File: src/rtl/riscv_pkg.sv
// Shared RV32I definitions: opcode selector values, NOP encoding, default reset PC and the
// fetch FSM state type. Optional feature macro: FETCH_MISALIGN_CHECK_EN adds the trap state.
package riscv_pkg;

  // instr[6:2] selector values seen by the control unit
  localparam logic [4:0] OPC_LOAD   = 5'b00000;
  localparam logic [4:0] OPC_OP_IMM = 5'b00100;
  localparam logic [4:0] OPC_STORE  = 5'b01000;
  localparam logic [4:0] OPC_BRANCH = 5'b11000;
  localparam logic [4:0] OPC_LUI    = 5'b01101;
  localparam logic [4:0] OPC_JAL    = 5'b11011;

  // addi x0, x0, 0
  localparam logic [31:0] NOP_INSTR = 32'h0000_0013;

  localparam logic [31:0] DEFAULT_RESET_PC = 32'h0000_0000;

  typedef enum logic [1:0] {
    StFetch,
    StWait,
    StHold
`ifdef FETCH_MISALIGN_CHECK_EN
    , StTrap
`endif
  } fetch_state_e;

endpackage

File: src/rtl/pc_next_sel.sv
// Next-PC selection for the fetch stage: sequential pc+4 or the datapath target.
// The target is always word-aligned on output; misalign reports a taken target whose low
// bits were nonzero so the caller can decide whether to trap.
module pc_next_sel #(
  parameter int unsigned XLEN = 32
) (
  input  logic [XLEN-1:0] pc,
  input  logic            pc_src,
  input  logic [XLEN-1:0] target,
  output logic [XLEN-1:0] next_pc,
  output logic [XLEN-1:0] pc_plus4,
  output logic            misalign
);

  // Select the next PC; the add wraps naturally at 2^XLEN
  always_comb begin
    pc_plus4 = pc + XLEN'(4);
    next_pc  = pc_src ? {target[XLEN-1:2], 2'b00} : pc_plus4;
    misalign = pc_src && (target[1:0] != 2'b00);
  end

endmodule

File: src/rtl/fetch_unit.sv
// Instruction fetch stage: holds the PC, performs one request/valid read per instruction and
// presents the latched word until the core retires it.
// Optional feature macro: FETCH_MISALIGN_CHECK_EN (trap on a misaligned taken target).
module fetch_unit
  import riscv_pkg::*;
#(
  parameter int unsigned     XLEN     = 32,
  parameter logic [XLEN-1:0] RESET_PC = XLEN'(DEFAULT_RESET_PC)
) (
  input  logic            clk,
  input  logic            rst_n,
  output logic            imem_req,
  output logic [XLEN-1:0] imem_addr,
  input  logic            imem_ready,
  input  logic            imem_rvalid,
  input  logic [XLEN-1:0] imem_rdata,
  input  logic            pc_src,
  input  logic [XLEN-1:0] target,
  input  logic            retire,
  output logic [XLEN-1:0] instr,
  output logic            instr_valid,
  output logic [4:0]      selector,
  output logic [XLEN-1:0] pc,
  output logic [XLEN-1:0] pc_plus4,
  output logic            misalign_err
);

  fetch_state_e    state_q;
  logic [XLEN-1:0] pc_q;
  logic [XLEN-1:0] instr_q;
  logic            instr_valid_q;
  logic [XLEN-1:0] next_pc;
  logic            misalign;

  pc_next_sel #(
    .XLEN(XLEN)
  ) u_pc_next_sel (
    .pc      (pc_q),
    .pc_src  (pc_src),
    .target  (target),
    .next_pc (next_pc),
    .pc_plus4(pc_plus4),
    .misalign(misalign)
  );

`ifdef FETCH_MISALIGN_CHECK_EN
  logic misalign_err_q;
`else
  logic unused_misalign;
  assign unused_misalign = misalign;
`endif

  // Fetch FSM: request, wait for data, hold until retire
  always_ff @(posedge clk or negedge rst_n) begin
    if (!rst_n) begin
      state_q       <= StFetch;
      pc_q          <= RESET_PC;
      instr_q       <= XLEN'(NOP_INSTR);
      instr_valid_q <= 1'b0;
`ifdef FETCH_MISALIGN_CHECK_EN
      misalign_err_q <= 1'b0;
`endif
    end else begin
      case (state_q)
        StFetch: begin
          if (imem_ready) state_q <= StWait;
        end
        StWait: begin
          if (imem_rvalid) begin
            instr_q       <= imem_rdata;
            instr_valid_q <= 1'b1;
            state_q       <= StHold;
          end
        end
        StHold: begin
          if (retire) begin
            instr_valid_q <= 1'b0;
`ifdef FETCH_MISALIGN_CHECK_EN
            if (misalign) begin
              // PC is frozen at the offending instruction; only reset recovers
              misalign_err_q <= 1'b1;
              state_q        <= StTrap;
            end else begin
              pc_q    <= next_pc;
              state_q <= StFetch;
            end
`else
            pc_q    <= next_pc;
            state_q <= StFetch;
`endif
          end
        end
`ifdef FETCH_MISALIGN_CHECK_EN
        StTrap: begin
          state_q <= StTrap;
        end
`endif
        default: state_q <= StFetch;
      endcase
    end
  end

  // Request is held low while reset is asserted even though the state already reads FETCH
  always_comb begin
    imem_req    = rst_n && (state_q == StFetch);
    imem_addr   = pc_q;
    instr       = instr_q;
    instr_valid = instr_valid_q;
    selector    = instr_q[6:2];
    pc          = pc_q;
`ifdef FETCH_MISALIGN_CHECK_EN
    misalign_err = misalign_err_q;
`else
    misalign_err = 1'b0;
`endif
  end

endmodule

File: config.mk
export PLATFORM = asap7
export DESIGN_NAME = fetch_unit
export DESIGN_NICKNAME = d
export VERILOG_FILES = /design/src/rtl/riscv_pkg.sv /design/src/rtl/pc_next_sel.sv /design/src/rtl/fetch_unit.sv
export SDC_FILE = /design/constraint.sdc
export NUM_CORES = 1
export LEC_CHECK = 0
export BUFFER_PORTS_ARGS = -buffer_cell BUFx4_ASAP7_75t_R
export CAP_MARGIN = 20
export CORE_ASPECT_RATIO = 0.9
export CORE_MARGIN = 0.5
export CORE_UTILIZATION = 50
export CORNER = WC
export CTS_CLUSTER_DIAMETER = 15
export DETAILED_ROUTE_END_ITERATION = 10
export PLACE_DENSITY = 0.81
export SYNTH_ARGS = -nofsm -noshare
export SYNTH_HDL_FRONTEND = slang
export SYNTH_SLANG_ARGS = --single-unit
File: constraint.sdc
# times in ps, capacitances in fF
create_clock -name clk -period 770 [get_ports clk]
set_clock_uncertainty 20 [all_clocks]
set_input_delay 0 -clock clk [delete_from_list [all_inputs] [get_ports clk]]
set_output_delay 0 -clock clk [all_outputs]
set_load 5 [all_outputs]
File: asap7_excerpts/config.mk
# From asap7/config.mk (excerpt)
# A value set with ?= is a default, which the design's own settings replace.
export DONT_USE_CELLS          = *x1p*_ASAP7* *xp*_ASAP7*
export DONT_USE_CELLS          += SDF* ICG*
export IO_PLACER_H             ?= M4
export IO_PLACER_V             ?= M5
export MIN_ROUTING_LAYER       ?= M2
export MIN_CLK_ROUTING_LAYER   ?= M4
export MAX_ROUTING_LAYER       ?= M7
File: asap7_excerpts/tech.lef
# From asap7/lef/asap7_tech_1x_201209.lef (excerpt)
LAYER M2
  TYPE ROUTING ;
  DIRECTION HORIZONTAL ;
  WIDTH 0.018 ;
  PITCH 0.045 0.036 ;
END M2
LAYER M3
  TYPE ROUTING ;
  DIRECTION VERTICAL ;
  PITCH 0.036 ;
  WIDTH 0.018 ;
END M3
LAYER M4
  TYPE ROUTING ;
  DIRECTION HORIZONTAL ;
  PITCH 0.048 ;
  WIDTH 0.024 ;
END M4
LAYER M5
  TYPE ROUTING ;
  DIRECTION VERTICAL ;
  PITCH 0.048 ;
  WIDTH 0.024 ;
END M5
LAYER M6
  TYPE ROUTING ;
  DIRECTION HORIZONTAL ;
  PITCH 0.064 ;
  WIDTH 0.032 ;
END M6
LAYER M7
  TYPE ROUTING ;
  DIRECTION VERTICAL ;
  PITCH 0.064 ;
  WIDTH 0.032 ;
  TYPE ROUTING ;
  DIRECTION VERTICAL ;
END M7
# From asap7/lef/asap7sc7p5t_28_R_1x_220121a.lef (excerpt)
SITE asap7sc7p5t
  CLASS CORE ;
  SIZE 0.054 BY 0.270 ;
END asap7sc7p5t
File: asap7_excerpts/setRC.tcl
# From asap7/setRC.tcl (excerpt)
# Resistance in kohm and capacitance in fF, per um of wire. Final timing uses extracted values instead.
set_layer_rc -layer M2 -resistance 4.62311E-02 -capacitance 1.84542E-01
set_layer_rc -layer M3 -resistance 3.63251E-02 -capacitance 1.53955E-01
set_layer_rc -layer M4 -resistance 2.03083E-02 -capacitance 1.89434E-01
set_layer_rc -layer M5 -resistance 1.93005E-02 -capacitance 1.71593E-01
set_layer_rc -layer M6 -resistance 1.18619E-02 -capacitance 1.76146E-01
set_layer_rc -layer M7 -resistance 1.25311E-02 -capacitance 1.47030E-01
set_wire_rc -signal -resistance 3.23151E-02 -capacitance 1.73323E-01
set_wire_rc -clock -resistance 5.13971E-02 -capacitance 1.44549E-01
File: asap7_excerpts/cells.lib
/* Parts of the Liberty data used for synthesis and timing (excerpt, values as in the source).
   Cells: for some kinds of gate, the type with the most instances after synthesis of run 1. It also
   covers part of the worst setup path after synthesis of run 1. Delay tables are given for some
   arcs of that path, cut to the rows and columns near its slews and loads. Where several tables fit
   an arc's edges, the slowest sets its delay; tables that set no delay on this path are left out.
   Further tables are examples, with their first few index points only. All files have the units and
   conditions of the first. Other cells, attributes and tables are omitted. */
/* asap7/lib/NLDM/asap7sc7p5t_AO_RVT_SS_nldm_211120.lib.gz */
library (asap7sc7p5t_AO_RVT_SS_nldm_211120) {
  delay_model : table_lookup;
  capacitive_load_unit (1,ff);
  leakage_power_unit : "1pW";
  time_unit : "1ps";
  voltage_unit : "1V";
  input_threshold_pct_fall : 50;
  input_threshold_pct_rise : 50;
  nom_temperature : 100;
  nom_voltage : 0.63;
  output_threshold_pct_fall : 50;
  output_threshold_pct_rise : 50;
  slew_lower_threshold_pct_fall : 10;
  slew_lower_threshold_pct_rise : 10;
  slew_upper_threshold_pct_fall : 90;
  slew_upper_threshold_pct_rise : 90;
  operating_conditions (PVT_0P63V_100C) {
    process : 1;
    temperature : 100;
    voltage : 0.63;
  }
  power_lut_template (power_template_7x7_x1) {
    variable_1 : input_transition_time;
    variable_2 : total_output_net_capacitance;
  }
  cell (AO21x1_ASAP7_75t_R) {
    area : 0.08748;
    leakage_power () {
      value : 1595.57;
    }
    pin (Y) {
      direction : output;
      function : "(A1 * A2) + (B)";
      internal_power () {
        related_pin : "B";
        when : "(!A1 * !A2)";
        rise_power (power_template_7x7_x1) {
          index_1 ("5, 10");
          index_2 ("0.72, 1.44");
          values ( \
            "0.0825674, 0.085276", \
            "0.0801757, 0.0829891" \
          );
        }
      }
    }
    pin (A1) {
      direction : input;
      capacitance : 0.514506;
      rise_capacitance : 0.514506;
      fall_capacitance : 0.50706;
    }
    pin (A2) {
      direction : input;
      capacitance : 0.528252;
      rise_capacitance : 0.528014;
      fall_capacitance : 0.528252;
    }
    pin (B) {
      direction : input;
      capacitance : 0.529141;
      rise_capacitance : 0.525341;
      fall_capacitance : 0.529141;
    }
  }
}
/* asap7/lib/NLDM/asap7sc7p5t_INVBUF_RVT_SS_nldm_220122.lib.gz */
library (asap7sc7p5t_INVBUF_RVT_SS_nldm_211120) {
  lu_table_template (delay_template_7x7_x1) {
    variable_1 : input_net_transition;
    variable_2 : total_output_net_capacitance;
  }
  cell (BUFx2_ASAP7_75t_R) {
    area : 0.0729;
    leakage_power () {
      value : 1885.9;
    }
    pin (Y) {
      direction : output;
      function : "A";
    }
    pin (A) {
      direction : input;
      capacitance : 0.5065;
      rise_capacitance : 0.5065;
      fall_capacitance : 0.506375;
    }
  }
  cell (BUFx6f_ASAP7_75t_R) {
    area : 0.1458;
    pin (Y) {
      direction : output;
      function : "A";
      timing () {
        related_pin : "A";
        timing_sense : positive_unate;
        timing_type : combinational;
        cell_fall (delay_template_7x7_x1) {
          index_1 ("10, 20, 40");
          index_2 ("2.88, 5.76, 11.52");
          values ( \
            "25.3251, 28.6431, 34.2268", \
            "28.8082, 32.1925, 37.8381", \
            "35.6888, 39.0962, 44.7122" \
          );
        }
      }
    }
    pin (A) {
      direction : input;
      capacitance : 1.11924;
      rise_capacitance : 1.11924;
      fall_capacitance : 1.11802;
    }
  }
  cell (INVx1_ASAP7_75t_R) {
    area : 0.04374;
    leakage_power () {
      value : 707.158;
    }
    pin (Y) {
      direction : output;
      function : "!A";
    }
    pin (A) {
      direction : input;
      capacitance : 0.578766;
      rise_capacitance : 0.578766;
      fall_capacitance : 0.578112;
    }
  }
}
/* asap7/lib/NLDM/asap7sc7p5t_OA_RVT_SS_nldm_211120.lib.gz */
library (asap7sc7p5t_OA_RVT_SS_nldm_211120) {
  lu_table_template (delay_template_7x7_x1) {
    variable_1 : input_net_transition;
    variable_2 : total_output_net_capacitance;
  }
  cell (OA211x2_ASAP7_75t_R) {
    area : 0.11664;
    pin (Y) {
      direction : output;
      function : "(A1 * B * C) + (A2 * B * C)";
      timing () {
        related_pin : "B";
        timing_sense : positive_unate;
        timing_type : combinational;
        when : "(A1 * A2 * C)";
        cell_fall (delay_template_7x7_x1) {
          index_1 ("20, 40");
          index_2 ("1.44, 2.88");
          values ( \
            "57.5715, 63.7942", \
            "64.5959, 70.8144" \
          );
        }
      }
    }
    pin (A1) {
      direction : input;
      capacitance : 0.452518;
      rise_capacitance : 0.450054;
      fall_capacitance : 0.452518;
    }
    pin (A2) {
      direction : input;
      capacitance : 0.481403;
      rise_capacitance : 0.481403;
      fall_capacitance : 0.480953;
    }
    pin (B) {
      direction : input;
      capacitance : 0.364942;
      rise_capacitance : 0.364942;
      fall_capacitance : 0.359935;
    }
    pin (C) {
      direction : input;
      capacitance : 0.375156;
      rise_capacitance : 0.375156;
      fall_capacitance : 0.368269;
    }
  }
}
/* asap7/lib/NLDM/asap7sc7p5t_SEQ_RVT_SS_nldm_220123.lib */
library (asap7sc7p5t_SEQ_RVT_SS_nldm_220123) {
  lu_table_template (delay_template_7x7) {
    variable_1 : input_net_transition;
    variable_2 : total_output_net_capacitance;
  }
  power_lut_template (passive_power_template_7x1) {
    variable_1 : input_transition_time;
  }
  cell (DFFASRHQNx1_ASAP7_75t_R) {
    area : 0.37908;
    leakage_power () {
      value : 4004.39;
    }
    pin (QN) {
      direction : output;
      function : "IQN";
      timing () {
        related_pin : "CLK";
        timing_sense : non_unate;
        timing_type : rising_edge;
        cell_fall (delay_template_7x7) {
          index_1 ("5, 10, 20");
          index_2 ("5.76, 11.52");
          values ( \
            "124.444, 157.11", \
            "126.286, 158.988", \
            "129.978, 162.66" \
          );
        }
      }
    }
    pin (CLK) {
      direction : input;
      capacitance : 0.433982;
      rise_capacitance : 0.433982;
      fall_capacitance : 0.433396;
      internal_power () {
        when : "(!D * !RESETN * !SETN * !QN)";
        rise_power (passive_power_template_7x1) {
          index_1 ("5, 10, 20");
          values ( \
            "0.212268, 0.210696, 0.208206" \
          );
        }
      }
    }
    pin (D) {
      direction : input;
      capacitance : 0.527811;
      rise_capacitance : 0.527811;
      fall_capacitance : 0.521693;
    }
    pin (RESETN) {
      direction : input;
      capacitance : 0.704025;
      rise_capacitance : 0.704025;
      fall_capacitance : 0.701066;
    }
    pin (SETN) {
      direction : input;
      capacitance : 1.02641;
      rise_capacitance : 1.02641;
      fall_capacitance : 1.0259;
    }
    ff (IQN,IQNN) {
      clear : "!SETN";
      clocked_on : "CLK";
      next_state : "!D";
      preset : "!RESETN";
    }
  }
}
/* asap7/lib/NLDM/asap7sc7p5t_SIMPLE_RVT_SS_nldm_211120.lib.gz */
library (asap7sc7p5t_SIMPLE_RVT_SS_nldm_211120) {
  lu_table_template (delay_template_7x7_x1) {
    variable_1 : input_net_transition;
    variable_2 : total_output_net_capacitance;
  }
  cell (OR3x1_ASAP7_75t_R) {
    area : 0.08748;
    pin (Y) {
      direction : output;
      function : "(A) + (B) + (C)";
      timing () {
        related_pin : "B";
        timing_sense : positive_unate;
        timing_type : combinational;
        cell_fall (delay_template_7x7_x1) {
          index_1 ("20, 40, 80, 160");
          index_2 ("2.88, 5.76");
          values ( \
            "60.1678, 75.676", \
            "64.4964, 80.0209", \
            "72.5394, 88.192", \
            "83.9435, 100.062" \
          );
        }
      }
    }
    pin (A) {
      direction : input;
      capacitance : 0.549179;
      rise_capacitance : 0.549179;
      fall_capacitance : 0.548439;
    }
    pin (B) {
      direction : input;
      capacitance : 0.510903;
      rise_capacitance : 0.504309;
      fall_capacitance : 0.510903;
    }
    pin (C) {
      direction : input;
      capacitance : 0.511424;
      rise_capacitance : 0.50249;
      fall_capacitance : 0.511424;
    }
  }
  cell (OR3x2_ASAP7_75t_R) {
    area : 0.10206;
    pin (Y) {
      direction : output;
      function : "(A) + (B) + (C)";
      timing () {
        related_pin : "A";
        timing_sense : positive_unate;
        timing_type : combinational;
        cell_fall (delay_template_7x7_x1) {
          index_1 ("20, 40, 80, 160");
          index_2 ("1.44, 2.88, 5.76, 11.52");
          values ( \
            "54.0732, 60.5037, 70.6478, 87.3701", \
            "59.2447, 65.664, 75.7995, 92.5381", \
            "70.4982, 76.9385, 87.0434, 103.805", \
            "86.8614, 93.5856, 104.203, 121.497" \
          );
        }
      }
    }
    pin (A) {
      direction : input;
      capacitance : 0.54974;
      rise_capacitance : 0.54974;
      fall_capacitance : 0.548778;
    }
    pin (B) {
      direction : input;
      capacitance : 0.50876;
      rise_capacitance : 0.501622;
      fall_capacitance : 0.50876;
    }
    pin (C) {
      direction : input;
      capacitance : 0.538296;
      rise_capacitance : 0.529822;
      fall_capacitance : 0.538296;
    }
  }
}
## Yosys cells after proc, flatten, opt, wreduce, memory -nomap -nowiden

Index checks and enable logic that the tools add are counted.

- Register bits after elaboration: 67
- Latch bits: 0
- Memory bits (writable): 0
- ROM bits: 0
- Bits of input ports: 70
- Output and inout bits: 136
- Logic and storage cells: 25
- Memories: 0

- Add/subtract/negate cells: 1
- Multiply operators: 0
- Divide/modulo/power cells: 0
- $lt $le $gt $ge: 0
- Eq/ne operators: 5
- Shifts and indexed selects: 0
- Mux-type cells: 8
- Bitwise gates (word level): 0
- Reduce and logical (&&, ||, !) cells: 7

Operator list:

| cell | count |
|---|---|
| $add A32 B3 Y32 const B | 1 |
| $mux W32 | 1 |
| $mux W2 | 3 |
| $ne A2 B2 Y1 const B | 3 |
| $pmux W2 S3 | 1 |
| $reduce_and A3 Y1 | 2 |
| $reduce_and A2 Y1 | 2 |
| $eq A2 B1 Y1 const B | 1 |
| $eq A2 B2 Y1 const B | 1 |
| $logic_not A2 Y1 | 1 |
| $mux W1 | 2 |
| $pmux W1 S2 | 1 |
| $reduce_bool A2 Y1 | 1 |
| $logic_and A1 B1 Y1 | 1 |

## Depth between registers and ports, before layout

Gate-level depths: netlist of run 1.

- Word-level depth: 3
- Depth in mapped cells: 7
- Gate-level depth less buffers: 5

## By module

Synthesis of run 1 repeated with hierarchy kept, for this count alone.

- Cell total of the unflattened synthesis: 522
- Area, all modules: 67.010 µm²

By module, submodules not included:

| module | instances | cells each | area an instance (µm²) | sequential area each (µm²) |
|---|---|---|---|---|
| fetch_unit | 1 | 336 | 47.429 | 25.398 |
| pc_next_sel | 1 | 186 | 19.581 | 0.000 |

## Worst setup path before layout of run 1

No wires, ideal clock.

- Kind: flip-flop to flip-flop
- Start point: reg pc_q[2] (netlist: imem_addr[2])
- End point: reg pc_q[31] (netlist: imem_addr[31])
- Setup time: 10.6 ps
- Data arrival time: 533.4 ps
- Required time: 739.4 ps
- Path slack: 206.0 ps
- Cell stages (with the launch flop): 7
- Buffers on the path: 1
- Period minus slack after synthesis: 564.0 ps
- Path through: DFFASRHQNx1 -> OR3x1 -> OR3x1 -> OR3x2 -> OR5x1 -> OA211x2 -> BUFx6f

- Cells in the longest elaborated chain, start to end: 2

RTL lines:

| item | RTL line | source |
|---|---|---|
| from (decl) | fetch_unit.sv:29 | `logic [XLEN-1:0] pc_q;` |
| from (signal assigned) | fetch_unit.sv:88 | `pc_q <= next_pc;` |
| $add A32 B3 Y32 | pc_next_sel.sv:17 | `pc_plus4 = pc + XLEN'(4);` |
| $mux W32 | pc_next_sel.sv:18 | `next_pc = pc_src ? {target[XLEN-1:2], 2'b00} : pc_plus4;` |

Every way passes these cells.
A chain may end at the register's enable or synchronous reset.

## Worst setup path after layout of run 1

- Start point: reg pc_q[11] (netlist: imem_addr[11])
- End point: out pc_plus4[31]

- Cells in the longest elaborated chain, start to end: 1

RTL lines:

| item | RTL line | source |
|---|---|---|
| $add A32 B3 Y32 | pc_next_sel.sv:17 |  |
| to (decl) | fetch_unit.sv:24 | `output logic [XLEN-1:0] pc_plus4,` |

Every way passes these cells.

## Cells and area after synthesis of run 1, for the excerpt's cell types

Instances and area:

| cell type | count | area (µm²) |
|---|---|---|
| INVx1 | 73 | 3.193 |
| BUFx2 | 69 | 5.030 |
| DFFASRHQNx1 | 65 | 24.640 |
| AO21x1 | 61 | 5.336 |
| OR3x1 | 30 | 2.624 |
| OA211x2 | 8 | 0.933 |
| BUFx6f | 1 | 0.146 |
| OR3x2 | 1 | 0.102 |
| other types (22) | 170 | 17.496 |
| all cells | 478 | 59.501 |

## Cell delays on the worst setup path before layout of run 1

No wires, ideal clock.

- Kind: flip-flop to flip-flop
- Launch clock arrival: 0.0 ps

Arcs:

| cell type | pins | edges | slew at the input (ps) | load capacitance (fF) | cell delay (ps) |
|---|---|---|---|---|---|
| DFFASRHQNx1 | CLK -> QN | rise -> fall | 0.0 | 8.58 | 138.6 |
| OR3x1 | A -> Y | fall -> fall | 112.4 | 4.32 | 86.7 |
| OR3x1 | B -> Y | fall -> fall | 55.5 | 4.40 | 75.8 |
| OR3x2 | A -> Y | fall -> fall | 54.7 | 4.61 | 75.9 |
| OR5x1 | D -> Y | fall -> fall | 39.8 | 0.36 | 72.3 |
| OA211x2 | B -> Y | fall -> fall | 22.6 | 1.12 | 57.1 |
| BUFx6f | A -> Y | fall -> fall | 22.9 | 0.52 | 27.0 |

- Data arrival time: 533.4 ps
- Required time: 739.4 ps
- Path slack: 206.0 ps

==> results of run 1 <==
[metrics by stage]
| step | total power (W) | setup slack (ps) | util, % |
|---|---|---|---|
| finish | 0.000670 | 116 | 78.3 |
| global route | 0.000689 | 99.9 | 78.3 |
| CTS | 0.000667 | 118 | 78.0 |
| detailed placement | 0.000593 | 211 | 68.1 |
| global placement | 0.000590 | 215 | 68.1 |
| floorplan | 0.000465 | 206 | - |
[synth_stat cells (2+ instances only)]
cell          n  share of area [%]
AND2x2       52                7.6
AND3x1       17                2.5
AO21x1       61                9.0
AO22x1        4               0.88
AOI21x1       3               0.59
BUFx2        69                8.5
DFFASRHQNx1  65                 41
INVx1        73                5.4
NAND2x1      17                2.5
NAND3x1       3               0.81
NOR2x1        4               0.59
OA211x2       8                1.6
OA21x2       15                2.6
OAI21x1       5               0.98
OAI22x1       3               0.74
OR2x2         2               0.29
OR3x1        30                4.4
OR4x1        18                3.1
OR4x2         2               0.39
OR5x1         3               0.59
XNOR2x2      15                4.0
[layer usage]
| metal | up-vias | track usage, % |
|---|---|---|
| M7 | - | 0 |
| M6 | 0 | 0 |
| M5 | 0 | 4.75 |
| M4 | 156 | 4.16 |
| M3 | 477 | 30.6 |
| M2 | 2972 | 29.7 |
| M1 | 2141 | - |
[worst max-delay path, cell delays in order (launching register included)]
cell	delay (ps)
DFFASRHQNx1	125
OR4x1	85
OR5x1	111
OR3x2	86
NOR2x1	30
XNOR2x2	58
BUFx4	47
[final cells by class]
cell class | instances | area [sq um] | area share [%]
inverters | 73 | 3.21 | 3.49
well taps | 76 | 2.22 | 2.41
tie cells | 72 | 3.15 | 3.42
flip-flops and latches | 65 | 24.6 | 26.8
multi-input cells | 267 | 26.3 | 28.6
clock inverters | 1 | 0.0729 | 0.0792
repair buffers | 340 | 30.6 | 33.2
clock buffers | 14 | 1.82 | 1.98
[kinds of logic after synthesis]
| family | share of synthesized area [%] |
|---|---|
| simple gates | 23.2 |
| buf+inv | 14.2 |
| compound gates | 16.7 |
| flops | 41.4 |
| xor+xnor | 4.31 |
| other cells | 0.147 |
[registers in the layout (all words and copies together) (netlist names)]
signal and flops:
instr 32, instr_valid 1, imem_addr 30, state_q 2
[placed cells by master, fill, tap and decap left out, types with 2 or more instances in the layout]
master and instances:
BUFx2 142, TIELOx1 7, OR4x2 2, NOR2x1 4, BUFx4 205, AND2x2 52
INVx1 72, OR4x1 18, DFFASRHQNx1 65, OR3x1 30, TIEHIx1 65, OR2x2 2
OR5x1 3, OAI21x1 5, XNOR2x2 15, NAND3x1 3, NAND2x1 17, OA211x2 8
OA21x2 15, AND3x1 17, AO21x1 61, AOI21x1 3, AO22x1 4, BUFx8 4
OAI22x1 3
[report_power, final]
part / leakage [nW] / internal, W / switching, W / total, W
clock network: 33.4 / 0.0000347 / 0.0000272 / 0.0000619
registers: 153 / 0.000130 / 0.0000331 / 0.000164
logic: 897 / 0.000201 / 0.000243 / 0.000445
total: 1080 / 0.000366 / 0.000303 / 0.000670
[worst paths after layout]
path,endpoint,slack (ps),startpoint
worst min-delay path,imem_addr[17]$_DFFE_PN0P_,4,pc_src
worst max register to register,imem_addr[18]$_DFFE_PN0P_,189,imem_addr[2]$_DFFE_PN0P_
min in group asynchronous,instr[31]$_DFFE_PN0P_,20,rst_n
worst max-delay path,pc_plus4[31],116,imem_addr[11]$_DFFE_PN0P_
worst min register to register,instr[17]$_DFFE_PN0P_,83,instr[17]$_DFFE_PN0P_
max in group asynchronous,instr[4]$_DFFE_PN1P_,627,rst_n
==> run metrics, run 1 <==
Core ar. between 100 and 150 sq um; status finished clean; port bufs 196; final non-filler cell total 908; GRT Util Overall 14.2%; final hold viol count 0; share of cells above drive strength 1 54.3%; power density over the cells 7280 nW/um^2; RSZ-0062 raised after global routing false; remaining antenna violation count 0; top_reg_cell synth DFFASRHQNx1; Layout area overhead 54.6%; ANT cells 0; Slew headroom 34.1%; post-route minimum period 654 ps; vias 5,746; post-synthesis async set-or-reset flop share 100%; syn avg cell area 0.124 sq um; drt initial violations ~110; peak supply drop between 2000 and 2500 uV; die area 142 sq um; flops & latches, synth 65; post-synthesis cell type count 30; crit path max fanout 7; Max-Cap Viols 0; CTS tree done; slew at the pin closest to its max-slew limit 211 ps; Fmax between 1.5 and 2 GHz; total wire length 1600 um; Yosys warnings 1; die width 12.5 um; Die Y between 10 and 15 um; total grt overflow 0; WL M3 826 um; Final Max Tran Viols 0; Root Driver BUFx4; vias per cell 6.33; # DRC 0; clk buf depth 2; Worst EP arrival 634 ps; Netlist Area Pre-Place 59.5 sq um; Post-CTS Hold Buffers 133; I/O pins 206; Reg2Reg Depth 8; Placer Congestion 0.552; Worst-Skew Late Latency roughly 90 ps; DP Cell Count roughly 760; leak pwr 1080 nW; period utilization 85.0%; Hold Path Stages 4; critical setup path kind flop to output pin; vias in the first global route 5,521; register area share after synthesis 41.4%; max layer used M5; detailed-router iteration count before antenna repair 4; Post-CTS Setup Bufs 0; CP Launch Type flop; worst path required time 750 ps; Worst Hold Class input port to flop; CTS Sinks 65; global-route wire length before repair 2520 um; Cell Rows 38; WL M2 slightly above 500 um; DP Wirelength ~1100 um; CP endpoint kind output pin; TritonCTS Buffers 9; Final Cell Area between 90 and 100 sq um; Clock Pin Slew Worst Setup and Hold Paths 33 ps; Final Net Count 898; WHS 3.83 ps; Mapped Cells between 400 and 500; placed cell areas 80.0 sq um; setup TNS 0 ps; drt wl/cell roughly 1.8 um; Starting Density 50.7%; fillcell total 593; CTS H-tree lvls 3; M4 WL post-DR 160 um; pin count of the biggest net entering global routing 44; setup violators final 0
No activity file was read; power rests on OpenSTA's default activity.
==> inputs of run 2 (changes only) <==
clock period = 677 ps   (was 770 ps; I/O delays follow)
==> run metrics, run 2 (synthesis gave the netlist of run 1 again) <==
detailed-router iteration count before antenna repair 4 (unchanged); most frequent cells in the layout BUFx4 (205), BUFx2 (149), INVx1 (72) (was BUFx4 (205), BUFx2 (142), INVx1 (72)); Clock Pin Slew Worst Setup and Hold Paths 33 ps (about the same); CTS H-tree lvls 3 (unchanged); power density over the cells 8240 nW/um^2 (was 7280 nW/um^2); most common cell after layout, fill and taps aside BUFx4 (unchanged); post-route minimum period 658 ps; Worst EP arrival 638 ps (was 634 ps); origin of the worst setup path imem_addr[11]$_DFFE_PN0P_ (unchanged); critical setup path kind flop to output pin (unchanged); Starting Density 50.7% (unchanged); drt wl/cell 1.76 um (about the same); TritonCTS Buffers 9 (unchanged); slew at the pin closest to its max-slew limit 209 ps (was 211 ps); final hold viol count 0 (unchanged); R2R Setup Slk 69 ps (was 189 ps); clk buf depth 2 (unchanged); vias 5,724 (was 5,746); Die Y 11.3 um (unchanged); period utilization 97.2%; max reg flops 32 (unchanged); share of cells above drive strength 1 54.7% (was 54.3%); CP Launch Type flop (unchanged); Final Core Density 78.7% (was 78.3%); port bufs 196 (unchanged); Cell Rows 38 (unchanged); peak supply drop 2530 uV (was 2490 uV); vias per cell 6.26 (was 6.33); fillcell total 566 (was 593); Reg2Reg Depth 8 (unchanged); CTS tree done (unchanged); CP endpoint kind output pin (unchanged); leak pwr 1090 nW (was 1080 nW); die width 12.5 um (unchanged); RSZ-0062 raised after global routing false (unchanged); DP Wirelength 1070 um (was 1060 um); Worst-Skew Late Latency 92 ps (was 90 ps); total grt overflow 0 (unchanged); R2R Path End imem_addr[18]$_DFFE_PN0P_ (unchanged); die area 142 sq um (unchanged); vias in the first global route 5,430 (was 5,521); drt initial violations 117 (was 106); ANT cells 0 (unchanged); remaining antenna violation count 0 (unchanged); Core ar. 117 sq um (unchanged); I/O pins 206 (unchanged); Reg-to-Reg Start imem_addr[2]$_DFFE_PN0P_ (unchanged); CTS Sinks 65 (unchanged); placed cell areas 80.0 sq um (about the same); Root Driver BUFx4 (unchanged); # DRC 0 (unchanged); Slew headroom 34.7% (was 34.1%); Layout area overhead 55.3% (was 54.6%); GRT Util Overall 14.2% (about the same); Hold Path Stages 5 (was 4); Final Max Tran Viols 0 (unchanged); Worst Hold Class input port to flop (unchanged); Setup crit end pc_plus4[31] (unchanged); setup violators final 0 (unchanged); worst path required time 657 ps (was 750 ps); status finished clean (unchanged); Fmax 1.52 GHz; total wire length 1610 um (was 1600 um); global-route wire length before repair 2510 um (was 2520 um); setup TNS 0 ps (unchanged); crit path max fanout 7 (unchanged); Max-Cap Viols 0 (unchanged); Final Net Count 903 (was 898); Placer Congestion 0.553 (was 0.552); pin count of the biggest net entering global routing 45 (was 44); Final Cell Area 92.4 sq um (was 92.0 sq um)
[run 2: how the worst min path moves through the flow]
stage / startpoint / to / slack, ps
global placement: rst_n / instr[16]$_DFFE_PN0P_ / 24
detailed placement: rst_n / instr[18]$_DFFE_PN0P_ / 24
CTS: target[9] / imem_addr[9]$_DFFE_PN0P_ / 2
global route: imem_rdata[22] / instr[22]$_DFFE_PN0P_ / 0.1
finish: imem_rdata[22] / instr[22]$_DFFE_PN0P_ / 5
floorplan: rst_n / instr[0]$_DFFE_PN1P_ / -63
[run 2: metal layers]
| layer | vias up | wire length [um] | global-route usage (%) |
|---|---|---|---|
| M6 | 0 | 0 | 0 |
| M2 | 2955 | 516 | 29.5 |
| M7 | - | 0 | 0 |
| M4 | 160 | 161 | 5.00 |
| M5 | 0 | 92 | 4.51 |
| M1 | 2152 | - | - |
| M3 | 457 | 839 | 30.5 |
[run 2: cell type report]
class / count / area (sq um) / area share, %
clock buffer: 15 / 1.79 / 1.94
clock inverter: 1 / 0.0729 / 0.0789
inverter: 73 / 3.21 / 3.47
multi-input combinational: 267 / 26.3 / 28.5
sequential: 65 / 24.6 / 26.7
tap: 76 / 2.22 / 2.40
tie: 72 / 3.15 / 3.41
timing repair buffer: 345 / 31.0 / 33.6
[run 2: metrics by stage]
| step | hold slack [ps] | total power [W] | instances | setup slack (ps) |
|---|---|---|---|---|
| finish | 4.59 | 0.000761 | 914 | 19.0 |
| global route | 0.121 | 0.000783 | 914 | 1.22 |
| CTS | 1.69 | 0.000759 | 910 | 21.3 |
| detailed placement | 23.9 | 0.000676 | 755 | 120 |
| global placement | 24.2 | 0.000671 | 755 | 124 |
| floorplan | -62.8 | 0.000529 | 548 | 113 |
[run 2: worst max-delay path, cell delays in order, from the launching register on]
cell and delay, ps:
DFFASRHQNx1 127, OR4x1 86, OR5x1 109, OR3x2 85, NOR2x1 29, XNOR2x2 59, BUFx4 48
[run 2: what timing repair did]
| item | in CTS | in global routing |
|---|---|---|
| hold buffers | 139 | 4 |
| endpoints found under the hold margin | 109 | 4 |
| setup buffers | 0 | 0 |
[run 2: report_power, final]
| part | switching [W] | internal (W) |
|---|---|---|
| clock | 0.0000314 | 0.0000377 |
| combinational | 0.000276 | 0.000229 |
| sequential | 0.0000376 | 0.000148 |
| total | 0.000345 | 0.000415 |
==> inputs of run 3 (changes only) <==
REMOVE_ABC_BUFFERS = 1   (was unset)
==> run metrics, run 3 (synthesis gave the netlist of run 1 again) <==
origin of the worst setup path imem_addr[11]$_DFFE_PN0P_ (unchanged); crit path max fanout 7 (unchanged); DP Cell Count 756 (was 755); leak pwr 1080 nW (was 1090 nW); ANT cells 0 (unchanged); die area 142 sq um (unchanged); CTS tree done (unchanged); post-place setup slack 116 ps (was 120 ps); max reg flops 32 (unchanged); detailed-router iteration count before antenna repair 4 (unchanged); fillcell total 569 (was 566); critical setup path kind flop to output pin (unchanged); slew at the pin closest to its max-slew limit 227 ps (was 209 ps); Worst Hold Class input port to flop (unchanged); clk buf depth 2 (unchanged); setup violators final 0 (unchanged); # DRC 0 (unchanged); critical-path cell list OR4x1, OR5x1, OR3x2, NOR2x1, XNOR2x2, BUFx4 (unchanged); post-route minimum period 658 ps (about the same); Core ar. 117 sq um (unchanged); I/O pins 206 (unchanged); RSZ-0062 raised after global routing false (unchanged); Reg-to-Reg Start imem_addr[11]$_DFFE_PN0P_ (was imem_addr[2]$_DFFE_PN0P_); Starting Density 50.7% (unchanged); Worst EP arrival 638 ps (about the same); CTS Sinks 65 (unchanged); Cell Rows 38 (unchanged); CP Launch Type flop (unchanged); vias 5,738 (was 5,724); Clock Pin Slew Worst Setup and Hold Paths 34 ps (was 33 ps); total wire length 1600 um (was 1610 um); final hold viol count 0 (unchanged); CP max stage cell DFFASRHQNx1 (unchanged); R2R Path End imem_addr[18]$_DFFE_PN0P_ (unchanged); Placer Congestion 0.567 (was 0.553); share of cells above drive strength 1 54.4% (was 54.7%); GRT Util Overall 14.1% (was 14.2%); DP Wirelength 1050 um (was 1070 um); Root Driver BUFx4 (unchanged); M4 WL post-DR 214 um (was 161 um); drt wl/cell 1.76 um (about the same); status finished clean (unchanged); power density over the cells 8210 nW/um^2 (was 8240 nW/um^2); vias in the first global route 5,495 (was 5,430); Die Y 11.3 um (unchanged); setup slack after layout 18.7 ps (was 19.0 ps); die width 12.5 um (unchanged); drt initial violations 107 (was 117); pin count of the biggest net entering global routing 43 (was 45); WL M3 802 um (was 839 um); port bufs 196 (unchanged); Final Net Count 900 (was 903); global-route wire length before repair 2540 um (was 2510 um); vias per cell 6.31 (was 6.26); WL M2 522 um (was 516 um); worst path required time 657 ps (about the same); remaining antenna violation count 0 (unchanged); R2R Setup Slk 105 ps (was 69 ps); most common cell after layout, fill and taps aside BUFx4 (unchanged); period utilization 97.2% (about the same); Setup crit end pc_plus4[31] (unchanged); most frequent cells in the layout BUFx4 (205), BUFx2 (144), INVx1 (72) (was BUFx4 (205), BUFx2 (149), INVx1 (72)); TritonCTS Buffers 9 (unchanged); Worst-Skew Late Latency 89 ps (was 92 ps); Layout area overhead 54.5% (was 55.3%); CTS H-tree lvls 3 (unchanged); Max-Cap Viols 0 (unchanged); CP endpoint kind output pin (unchanged); CP max stage delay 128 ps (was 127 ps); total grt overflow 0 (unchanged); Final Max Tran Viols 0 (unchanged); Fmax 1.52 GHz (about the same); setup TNS 0 ps (unchanged); peak supply drop 2570 uV (was 2530 uV); final non-filler cell total 910 (was 914); Reg2Reg Depth 7 (was 8); Slew headroom 29.1% (was 34.7%)
[run 3: how the worst min path moves through the flow]
stage                           from                         to  cells after the start
after floorplan                rst_n       instr[0]$_DFFE_PN1P_                      0
after global placement         rst_n      instr[20]$_DFFE_PN0P_                      1
after detailed placement       rst_n      instr[14]$_DFFE_PN0P_                      1
after CTS                 target[21]  imem_addr[21]$_DFFE_PN0P_                      5
after global routing       target[7]   imem_addr[7]$_DFFE_PN0P_                      5
final                     target[26]  imem_addr[26]$_DFFE_PN0P_                      6
[run 3: where the power goes]
group	internal (W)	switching, W
logic	0.000230	0.000277
registers	0.000148	0.0000376
clock network	0.0000295	0.0000318
[run 3: repair_timing]
| item | 4_1_cts | 5_1_grt |
|---|---|---|
| setup buffers | 0 | 0 |
| hold buffers | 138 | 1 |
| hold endpoints to repair | 107 | 1 |
[run 3: area by class of cell]
cell class	instances	area [sq um]	share of cell area, %
tie cells	72	3.15	3.43
multi-input cells	267	26.3	28.6
clock buffers	11	1.30	1.41
flip-flops and latches	65	24.6	26.8
well taps	76	2.22	2.41
clock inverters	4	0.321	0.349
inverters	73	3.21	3.49
repair buffers	342	30.8	33.5
[run 3: layer usage]
metal  vias to the layer above  share of wire (%)  track usage [%]
M6                           0                  0                0
M2                        2995                 33             30.5
M1                        2145                  -                -
M3                         492                 50             29.6
M5                           0                3.8             3.43
M7                           -                  0                0
M4                         106                 13             5.55
[run 3: critical path, delay by kind of cell, from the launching register on]
family	cells	cell delay (ps)
xor gates and xnor gates	1	58
buffers and inverters	1	48
DFF	1	128
and+or+nand+nor	4	312
[run 3: per-stage QoR]
step                      hold WS, ps  utilization, %  instance area (sq um)  power [W]
final                            4.21            78.3                   91.9   0.000755
after global routing            0.730            78.3                   91.9   0.000777
after CTS                        1.31            78.2                   91.9   0.000752
after detailed placement         21.2            68.2                   80.1   0.000676
after global placement           21.3            68.2                   80.1   0.000671
after floorplan                 -62.8               -                   57.3   0.000496
